### config.mk
export PLATFORM = asap7
export DESIGN_NAME = jk_bank_driver
export DESIGN_NICKNAME = d
export VERILOG_FILES = /design/src/rtl/jk_bank_driver.sv
export SDC_FILE = /design/constraint.sdc
export NUM_CORES = 1
export LEC_CHECK = 0
export BUFFER_PORTS_ARGS = -buffer_cell BUFx2_ASAP7_75t_R
export CAP_MARGIN = 0
export CELL_PAD_IN_SITES_DETAIL_PLACEMENT = 1
export CELL_PAD_IN_SITES_GLOBAL_PLACEMENT = 2
export CORE_ASPECT_RATIO = 1.4
export CORE_MARGIN = 2
export CORE_UTILIZATION = 36
export CORNER = BC
export CTS_BUF_LIST = BUFx4_ASAP7_75t_R
export DETAILED_ROUTE_END_ITERATION = 10
export MAX_ROUTING_LAYER = M5
export PLACE_DENSITY = 0.9
export RECOVER_POWER = 50
export SLEW_MARGIN = 15
export SYNTH_ARGS = -nofsm -noshare
export SYNTH_HDL_FRONTEND = slang
export SYNTH_SLANG_ARGS = --single-unit
### constraint.sdc
# times in ps, capacitances in fF
create_clock -name CLK -period 205 [get_ports CLK]
set_input_delay 10.25 -clock CLK [delete_from_list [all_inputs] [get_ports CLK]]
set_output_delay 10.25 -clock CLK [all_outputs]
set_load 5 [all_outputs]
### src/rtl/jk_bank_driver.sv
// ============================================================================
// Module   : jk_bank_driver
// Purpose  : Write-side controller for a negedge-clocked JK flip-flop bank.
//            Drives J/K toward a target word, verifies, and re-drives on miss.
//            Optional macro JK_TOGGLE_EXCITE_EN selects toggle-form excitation.
// Revision : 1.0  initial release
// ============================================================================
`default_nettype none

module jk_bank_driver #(
  parameter int WIDTH     = 4,
  parameter int RETRY_MAX = 3,
  localparam int RW       = (RETRY_MAX > 0) ? $clog2(RETRY_MAX + 1) : 1
) (
  input  logic             CLK,
  input  logic             RST,
  input  logic             REQ_VALID,
  output logic             REQ_READY,
  input  logic [WIDTH-1:0] REQ_DATA,
  input  logic [WIDTH-1:0] Q_FB,
  output logic [WIDTH-1:0] J,
  output logic [WIDTH-1:0] K,
  output logic             BUSY,
  output logic             DONE,
  output logic             ERR,
  output logic [RW-1:0]    RETRIES
);

  localparam logic [RW-1:0] C_RMAX = RW'(RETRY_MAX);

  typedef enum logic [1:0] {
    S_IDLE  = 2'd0,
    S_DRIVE = 2'd1,
    S_CHECK = 2'd2
  } state_t;

  state_t           state_q, state_d;
  logic [WIDTH-1:0] target_q, target_d;
  logic [WIDTH-1:0] j_q, j_d, k_q, k_d;
  logic [RW-1:0]    retries_q, retries_d;
  logic             done_q, done_d, err_q, err_d;

  // Returns {J, K} moving present state q toward target t.
  function automatic logic [2*WIDTH-1:0] excite(input logic [WIDTH-1:0] q,
                                                input logic [WIDTH-1:0] t);
`ifdef JK_TOGGLE_EXCITE_EN
    return {q ^ t, q ^ t};
`else
    return {~q & t, q & ~t};
`endif
  endfunction

  always_comb begin
    state_d   = state_q;
    target_d  = target_q;
    j_d       = '0;
    k_d       = '0;
    retries_d = retries_q;
    done_d    = 1'b0;
    err_d     = 1'b0;
    case (state_q)
      S_IDLE: begin
        if (REQ_VALID) begin
          target_d   = REQ_DATA;
          {j_d, k_d} = excite(Q_FB, REQ_DATA);
          retries_d  = '0;
          state_d    = S_DRIVE;
        end
      end
      S_DRIVE: begin
        state_d = S_CHECK;
      end
      S_CHECK: begin
        if (Q_FB == target_q) begin
          done_d  = 1'b1;
          state_d = S_IDLE;
        end else if (retries_q < C_RMAX) begin
          retries_d  = retries_q + 1'b1;
          {j_d, k_d} = excite(Q_FB, target_q);
          state_d    = S_DRIVE;
        end else begin
          err_d   = 1'b1;
          state_d = S_IDLE;
        end
      end
      default: begin
        state_d = S_IDLE;
      end
    endcase
  end

  always_ff @(posedge CLK or posedge RST) begin
    if (RST) begin
      state_q   <= S_IDLE;
      target_q  <= '0;
      j_q       <= '0;
      k_q       <= '0;
      retries_q <= '0;
      done_q    <= 1'b0;
      err_q     <= 1'b0;
    end else begin
      state_q   <= state_d;
      target_q  <= target_d;
      j_q       <= j_d;
      k_q       <= k_d;
      retries_q <= retries_d;
      done_q    <= done_d;
      err_q     <= err_d;
    end
  end

  assign REQ_READY = (state_q == S_IDLE) && !RST;
  assign BUSY      = (state_q == S_DRIVE) || (state_q == S_CHECK);
  assign J         = j_q;
  assign K         = k_q;
  assign DONE      = done_q;
  assign ERR       = err_q;
  assign RETRIES   = retries_q;

endmodule

`default_nettype wire

==> metrics, run 1 <==
outcome=complete, but fails checks; failing checks=hold timing; gp weighted congestion=between 0.4 and 0.5; # rows=25; synth-to-layout area growth=41.6%; # diodes=0; via count=between 900 and 1000; clk sinks=18; clk root buf=BUFx4; Routed WL=between 200 and 300 um; FFs w/ async S/R, synth=100%; IO Port Bufs=24; first-pass GRT wire length=between 400 and 500 um; most frequent cells in the layout=BUFx2 (45), INVx1 (19), DFFASRHQNx1 (18), TIEHIx1 (18), NOR2x1 (8); post-route M2 wirelength=between 80 and 90 um; Layout Cells excl Fill=around 200; Clk pin slew, worst setup/hold paths=16 ps; Final Hold Viols=1; area fraction of the dominant cell type after synthesis=between 50% and 60%; Worst setup EP type=flop; maxcap violations=0; Mapped Avg Cell Area=about 0.15 um2; RSZ-0062 raised after global routing=false; DP Cell Count=175; Slew @ Worst Pin=59.2 ps; DP Area=approximately 17 um2; Initial Util=38.9%; Residual DRC=0; Max IR drop VDD=around 0.0091 V; Final setup viols=0; final core occ=approximately 55%; maximum clock rate=5.76 GHz; commonest non-fill, non-tap cell in the layout=BUFx2; period utilisation layout=a little over four fifths; pin count of the biggest net entering global routing=19; detailed placement HPWL=217 um; HP Class=input port to flop; CTS Buffer Depth=2; Max-slew headroom=81.5%; Design Area, Final=roughly 19 um2; DR WL M4=~24 um; FF-to-FF path depth=3; Cell Area, Synth=about 13 um2; TritonCTS buffer count=3; hold-fix buffers at CTS=20; ys flop type=DFFASRHQNx1; Cells after Synth=86; IO Count=25; hold_ws=-0.0702 ps; share of layout cells above drive strength 1=42.3%; per-cell routed wire length=between 1 and 1.5 um; Max H-tree Level=1; Tot GR Track Use=roughly 4.5%; register area share after synthesis=between 50% and 60%; Hold Crit Depth=4; Via density=about 4.8; CTS resizes=0; Pwr Density=around 32000 nW/um2; post-layout net count=161; library cells used by synthesis=21; Initial DRC Count=17; synth warn=1; DIE WIDTH=between 9 and 10 um; Leak=8.52 nW; Fin Setup TNS=0 ps; critical path class=flop to flop; Die Ht=between 10 and 15 um; # Post-CTS Setup Buffers=0; Worst-Skew Late Latency=roughly 38 ps; Overflow after GRT=0; Worst Path Arrival=209 ps; clock period minus worst slack=174 ps; Slew Viols, Final=0; core area=33.9 um2; cell taking the most area after synthesis=DFFASRHQNx1; Yosys reg bits=18; number of global-route vias before repair=~950; routed wl M3=around 150 um; synth top area cells=DFFASRHQNx1 (52%), INVx1 (6.3%), NOR2x1 (5.3%); Routed Antenna Nets=0; Top Layer Used=M5; worst-case clock skew=about 1.6 ps; CTS tree=done; die area=102 um2; highest net fanout along the worst path=11; Worst Path Required=about 240 ps; First-pass DRT Iterations=2; Setup crit start kind=flop
## final timing paths
check | startpoint | end | slack [ps]
worst max-delay path | state_q[0] | RETRIES[1] | 31
worst max register to register | state_q[0] | RETRIES[1] | 31
min in group asynchronous | RST | J[0] | 10
worst min register to register | target_q[1] | target_q[1] | 48
worst min-delay path | REQ_DATA[1] | target_q[1] | -0.07
max in group asynchronous | RST | RETRIES[0] | 180
## registers in the layout (all words and copies together), names as in the netlist
name,cells
RETRIES,2
K,4
state_q,2
DONE,1
J,4
target_q,4
ERR,1
## critical path, cell delays in order (launching register included)
cell and delay [ps]:
DFFASRHQNx1 63, OA211x2 53, OA211x2 35, AO21x2 18
## final cells by class
| type | count | area, um2 |
|---|---|---|
| tie | 18 | 0.787 |
| fill | 267 | 15.2 |
| sequential | 18 | 6.82 |
| clock inverter | 1 | 0.0583 |
| multi-input combinational | 43 | 4.97 |
| inverter | 20 | 0.889 |
| clock buffer | 3 | 0.306 |
| timing repair buffer | 46 | 3.37 |
| tap | 50 | 1.46 |
## logic make-up after synthesis
kind of cell | after synthesis | share of synthesized area (%)
flip-flops | 18 | 51.8
other | 1 | 0.332
AO/OA/AOI/OAI | 18 | 15.8
buffers and inverters | 24 | 10.2
AND/OR/NAND/NOR | 20 | 15.4
XOR/XNOR | 5 | 6.53
## where the power goes
group / internal (W) / leakage, nW / switching [W]
logic: 0.000136 / 6.30 / 0.000173
clock network: 0.0000368 / 0.261 / 0.0000426
registers: 0.000167 / 1.96 / 0.0000452
## metrics by stage
| step | setup slack [ps] | power (W) |
|---|---|---|
| floorplan | 44.7 | 0.000471 |
| global placement | 36.8 | 0.000508 |
| detailed placement | 33.2 | 0.000515 |
| CTS | 32.0 | 0.000607 |
| global route | 28.9 | 0.000624 |
| finish | 31.4 | 0.000601 |
## routing by layer
layer  vias up  GRT usage [%]
M1         366              -
M2         522           6.11
M3          42           7.52
M4          17           1.25
M5           0           1.76
M6           0              -
M7           -              -
## synth_stat cells (all sizes together), types with 2 or more instances
| master | count |
|---|---|
| XNOR2 | 4 |
| AND2 | 5 |
| BUF | 4 |
| AO21 | 7 |
| NOR2 | 8 |
| INV | 20 |
| AOI21 | 4 |
| OA211 | 2 |
| DFFASRHQN | 18 |
| AND3 | 4 |
| AOI22 | 4 |
No activity file was read; power rests on OpenSTA's default activity.
==> run 2: changes to the inputs <==
- ABC_AREA: not set -> 1
- CORE_UTILIZATION: 36 -> 37
- clock period: 205 -> 170 ps (I/O delays scaled with it)
==> metrics, run 2 <==
outcome=completed (was complete, but fails checks); area fraction of the dominant cell type after synthesis=45.3% (was 51.8%); Via density=4.73 (was 4.76); most frequent cells in the layout=BUFx2 (43), DFFASRHQNx1 (18), TIEHIx1 (18) (was BUFx2 (45), INVx1 (19), DFFASRHQNx1 (18), TIEHIx1 (18), NOR2x1 (8)); die area=108 um2 (was 102 um2); Overflow after GRT=0 (unchanged); maximum clock rate=6.10 GHz (was 5.76 GHz); synth top area cells=DFFASRHQNx1 (45%), NOR2x1 (7.0%), INVx1 (4.9%) (was DFFASRHQNx1 (52%), INVx1 (6.3%), NOR2x1 (5.3%)); # diodes=0 (unchanged); Tot GR Track Use=4.66% (was 4.48%); First-pass DRT Iterations=2 (unchanged); HP Class=input port to flop (unchanged); RSZ-0062 raised after global routing=false (unchanged); share of layout cells above drive strength 1=50.3% (was 42.3%); Max-slew headroom=81.7% (was 81.5%); cell breakdown of the critical path=AND3x1, BUFx6f, INVx8, OA22x2, NOR2x1, BUFx2 (was OA211x2, OA211x2, AO21x2); post-layout net count=177 (was 161); top cells by count, synth=DFFASRHQNx1 (18), INVx1 (17), NOR2x1 (12), NAND2x2 (5) (was INVx1 (19), DFFASRHQNx1 (18), NOR2x1 (8), AO21x1 (6), AND2x2 (5)); Worst Path Required=196 ps (was 241 ps); pin count of the biggest net entering global routing=19 (unchanged); Initial Util=39.0% (was 38.9%); gp weighted congestion=0.516 (was 0.496); Final setup viols=0 (unchanged); Die Ht=11.5 um (was 11.2 um); ys flop type=DFFASRHQNx1 (unchanged); peak per-stage delay on the critical path=55 ps (was 63 ps); via count=1036 (was 947); clk sinks=18 (unchanged); Final Hold Viols=0 (was 1); Cells after Synth=99 (was 86); Max IR drop VDD=0.0137 V (was 0.00906 V); maxcap violations=0 (unchanged); CTS tree=done (unchanged); final core occ=54.2% (was 55.1%); library cells used by synthesis=27 (was 21); Initial DRC Count=16 (was 17); Mapped Avg Cell Area=0.152 um2 (was 0.153 um2); Routed Antenna Nets=0 (unchanged); highest net fanout along the worst path=16 (was 11); Worst-Skew Late Latency=39 ps (was 38 ps); dominant cell by count in the synthesized netlist=DFFASRHQNx1 (was INVx1); Leak=10.3 nW (was 8.52 nW); Residual DRC=0 (unchanged); DR WL M4=15 um (was 24 um); Worst setup EP type=flop (unchanged); IO Count=25 (unchanged); synth warn=1 (unchanged); Cell Area, Synth=15.1 um2 (was 13.2 um2); Layout Cells excl Fill=219 (was 199); TritonCTS buffer count=3 (unchanged); core area=38.6 um2 (was 33.9 um2); CTS Buffer Depth=2 (unchanged); Max H-tree Level=1 (unchanged); first-pass GRT wire length=499 um (was 442 um); period utilisation layout=96.4% (was 84.7%); detailed placement HPWL=242 um (was 217 um); post-route M2 wirelength=102 um (was 82 um); Setup crit start kind=flop (unchanged); cell taking the most area after synthesis=DFFASRHQNx1 (unchanged); DIE WIDTH=9.39 um (was 9.11 um); Routed WL=316 um (was 279 um); FFs w/ async S/R, synth=100% (unchanged); crit path from=state_q[0] (unchanged); DP Cell Count=194 (was 175); Multi-input gate area=6.52 um2 (was 4.97 um2); Slowest cell on crit path=DFFASRHQNx1 (unchanged); commonest non-fill, non-tap cell in the layout=BUFx2 (unchanged); Pwr Density=39200 nW/um2 (was 32200 nW/um2); Slew @ Worst Pin=58.7 ps (was 59.2 ps); worst-case clock skew=1.82 ps (was 1.59 ps); hold path startpoint=REQ_DATA[3] (was REQ_DATA[1]); synth-to-layout area growth=38.8% (was 41.6%); per-cell routed wire length=1.44 um (was 1.40 um); Slew Viols, Final=0 (unchanged); register area share after synthesis=45.3% (was 51.8%); Worst Path Arrival=190 ps (was 209 ps); Yosys reg bits=18 (unchanged); Clk pin slew, worst setup/hold paths=16 ps (about the same); fill cell count=293 (was 267); routed wl M3=176 um (was 150 um); RR Startpoint=state_q[0] (unchanged); register area=6.82 um2 (unchanged); number of global-route vias before repair=1107 (was 952); clk root buf=BUFx4 (unchanged); # rows=27 (was 25); clock period minus worst slack=164 ps (was 174 ps); IO Port Bufs=24 (unchanged); Fin Setup TNS=0 ps (unchanged); critical path class=flop to flop (unchanged)
-- run 2: changes by cell type after synthesis, moves of 3 or more --
| cell | previous run | this run |
|---|---|---|
| OAI21x1 | 0 | 3 |
| AOI22x1 | 4 | 0 |
| XOR2x2 | 1 | 4 |
| NAND2x2 | 0 | 5 |
| AOI21x1 | 4 | 1 |
| XNOR2x1 | 4 | 0 |
| XNOR2x2 | 0 | 4 |
| OA22x2 | 0 | 3 |
| AO32x2 | 0 | 4 |
| NOR2x1 | 8 | 12 |
-- run 2: logic make-up (layout without fill, tap and decap cells) --
family | after synthesis | after routing | synth area share, %
AND/OR/NAND/NOR | 30 | 30 | 20.7
buffers and inverters | 24 | 73 | 11.1
other | 1 | 18 | 0.290
XOR/XNOR | 8 | 8 | 8.52
AO/OA/AOI/OAI | 18 | 18 | 14.0
flip-flops | 18 | 18 | 45.3
-- run 2: layout make-up --
class	instances	area share (%)
clock buffer	3	1.46
multi-input combinational	56	31.2
inverter	22	6.07
clock inverter	1	0.279
sequential	18	32.6
timing repair buffer	47	17.1
tie	18	3.77
tap	54	7.53
-- run 2: power breakdown --
group / internal, W / leakage, nW / switching (W)
registers: 0.000195 / 1.92 / 0.0000571
clock network: 0.0000443 / 0.261 / 0.0000527
logic: 0.000217 / 8.12 / 0.000253
-- run 2: what timing repair did --
| item | in CTS | in global routing |
|---|---|---|
| gates resized for setup | 0 | 2 |
| hold endpoints to repair | 30 | 0 |
| endpoints found under the setup margin | 0 | 1 |
| setup buffers | 0 | 2 |
| hold buffers | 19 | 0 |
-- run 2: final timing paths --
| kind | endpoint | slack (ps) | depth (start not counted) |
|---|---|---|---|
| worst max-delay path | J[1] | 6 | 6 |
| worst min-delay path | K[3] | 4 | 4 |
| worst max register to register | J[1] | 6 | 6 |
| worst min register to register | state_q[1] | 53 | 1 |
| max in group asynchronous | target_q[0] | 148 | 4 |
| min in group asynchronous | J[1] | 7 | 4 |
-- run 2: per-stage QoR --
stage	power, W	hold slack, ps	instance area [um2]	worst slack, ps
after floorplan	0.000634	4.15	15.8	21.2
after global placement	0.000687	23.4	19.0	16.2
after detailed placement	0.000695	23.7	19.0	12.9
after CTS	0.000804	2.52	20.7	0.808
after global routing	0.000848	4.67	20.9	2.27
final	0.000820	3.96	20.9	6.08
-- run 2: per-layer routing --
| layer | global-route usage [%] | up-vias | part of all wire (%) |
|---|---|---|---|
| M1 | - | 423 | - |
| M2 | 5.49 | 554 | 32 |
| M3 | 8.27 | 40 | 56 |
| M4 | 1.27 | 19 | 4.7 |
| M5 | 2.24 | 0 | 7.0 |
| M6 | - | 0 | 0 |
| M7 | - | - | 0 |
-- run 2: critical path, delay by kind of cell, from the launching register on --
| kind | cells | cell delay, ps |
|---|---|---|
| DFF | 1 | 55 |
| buffers and inverters | 3 | 41 |
| and+or+nand+nor | 2 | 32 |
| AOI/OAI and AO/OA | 1 | 20 |
==> run 3: changes to the inputs <==
- ABC_AREA: 1 -> not set
- CORE_UTILIZATION: 37 -> 36
==> metrics, run 3 (synthesis gave the netlist of run 1 again) <==
Clk pin slew, worst setup/hold paths=15 ps (was 16 ps); share of layout cells above drive strength 1=45.6% (was 50.3%); Max-slew headroom=81.6% (was 81.7%); Worst-Skew Late Latency=38 ps (was 39 ps); DIE WIDTH=9.11 um (was 9.39 um); die area=102 um2 (was 108 um2); Overflow after GRT=0 (unchanged); outcome=completed (unchanged); Final Hold Viols=0 (unchanged); Worst setup EP type=output port (was flop); Residual DRC=0 (unchanged); # diodes=0 (unchanged); per-cell routed wire length=1.40 um (was 1.44 um); Slew Viols, Final=0 (unchanged); Initial Util=38.9% (was 39.0%); first-pass GRT wire length=463 um (was 499 um); clock period minus worst slack=164 ps (about the same); worst-case clock skew=1.81 ps (was 1.82 ps); routed wl M3=153 um (was 176 um); Max H-tree Level=1 (unchanged); clk sinks=18 (unchanged); Final setup viols=0 (unchanged); Slew @ Worst Pin=59.0 ps (was 58.7 ps); via count=975 (was 1036); Die Ht=11.2 um (was 11.5 um); CTS Buffer Depth=2 (unchanged); TritonCTS buffer count=3 (unchanged); synth-to-layout area growth=48.3% (was 38.8%); Routed WL=291 um (was 316 um); IO Count=25 (unchanged); critical path class=flop to output port (was flop to flop); highest net fanout along the worst path=4 (was 16); HP Class=input port to flop (unchanged); Initial DRC Count=27 (was 16); number of global-route vias before repair=1020 (was 1107); RSZ-0062 raised after global routing=false (unchanged); DR WL M4=21 um (was 15 um); period utilisation layout=96.6% (was 96.4%); final core occ=57.7% (was 54.2%); Worst Path Arrival=156 ps (was 190 ps); Worst Path Required=162 ps (was 196 ps); IO Port Bufs=24 (unchanged); detailed placement HPWL=221 um (was 242 um); most frequent cells in the layout=BUFx2 (48), INVx1 (19), DFFASRHQNx1 (18), TIEHIx1 (18), NOR2x1 (8) (was BUFx2 (43), DFFASRHQNx1 (18), TIEHIx1 (18)); Leak=9.24 nW (was 10.3 nW); Max IR drop VDD=0.0105 V (was 0.0137 V); gp weighted congestion=0.504 (was 0.516); Layout Cells excl Fill=208 (was 219); Tot GR Track Use=4.78% (was 4.66%); Pwr Total=0.000775 W (was 0.000820 W); commonest non-fill, non-tap cell in the layout=BUFx2 (unchanged); Via density=4.69 (was 4.73); Setup crit start kind=flop (unchanged); post-layout net count=171 (was 177); Fin Setup TNS=0 ps (unchanged); pin count of the biggest net entering global routing=19 (unchanged); DP Cell Count=181 (was 194); First-pass DRT Iterations=2 (unchanged); maximum clock rate=6.09 GHz (was 6.10 GHz); Pwr Density=39700 nW/um2 (was 39200 nW/um2); maxcap violations=0 (unchanged); Top Layer Used=M5 (unchanged); CTS tree=done (unchanged); # rows=25 (was 27); Routed Antenna Nets=0 (unchanged); clk root buf=BUFx4 (unchanged); post-route M2 wirelength=92 um (was 102 um); core area=33.9 um2 (was 38.6 um2)
-- run 3: cell count changes in the layout (fill, tap and decap cells not counted), moves of 4 or more --
| cell | previous run | this run |
|---|---|---|
| BUFx2 | 43 | 48 |
| NAND2x2 | 5 | 0 |
| AO32x2 | 4 | 0 |
| AOI22x1 | 0 | 4 |
| BUFx3 | 2 | 6 |
| NOR2x1 | 12 | 8 |
| XNOR2x1 | 0 | 4 |
| XNOR2x2 | 4 | 0 |
-- run 3: path summary, 6_finish.rpt --
check                       startpoint     endpoint  slack (ps)  cells after the start
min                          REQ_VALID  target_q[3]           5                      3
min reg2reg                 RETRIES[1]          ERR          50                      2
max in group asynchronous          RST         K[1]         146                      4
min in group asynchronous          RST         J[0]           9                      4
max                         state_q[1]         BUSY           6                      3
max reg2reg                target_q[0]         DONE          11                      4
-- run 3: timing repair --
action,4_1_cts,5_1_grt
setup buffers,0,1
hold buffers,23,0
endpoints found under the setup margin,0,4
hold endpoints to repair,30,0
gates resized for setup,0,0
-- run 3: power breakdown --
group	leakage, nW	total, W	switching [W]	internal, W
Combinational	7.05	0.000448	0.000240	0.000208
Sequential	1.96	0.000237	0.0000349	0.000202
Clock	0.228	0.0000911	0.0000485	0.0000426
Total	9.24	0.000775	0.000323	0.000452
-- run 3: metrics by stage --
step                      setup WS (ps)  cell area [um2]  hold slack (ps)
after floorplan                    9.73             13.9             4.17
after global placement             12.8             17.4             21.2
after detailed placement           10.7             17.4             21.6
after CTS                          3.55             19.4             4.35
after global routing               2.62             19.6             5.93
final                              5.74             19.6             4.59
-- run 3: critical path: stages (launching register included) --
cell	delay, ps
DFFASRHQNx1	51
BUFx3	23
XOR2x2	24
BUFx2	19
-- run 3: layout make-up --
cell class / count / area [um2]
Fill cell: 268 / 14.3
Sequential cell: 18 / 6.82
Multi-Input combinational cell: 43 / 4.97
Timing Repair Buffer: 56 / 4.32
Tap cell: 50 / 1.46
Inverter: 20 / 0.889
Tie cell: 18 / 0.787
Clock buffer: 3 / 0.306
-- run 3: layer usage --
layer  track usage, %  up-vias
M3               7.91       37
M4               1.41       22
M5               2.28        0
M7                  -        -
M6                  -        0
M2               6.23      531
M1                  -      385
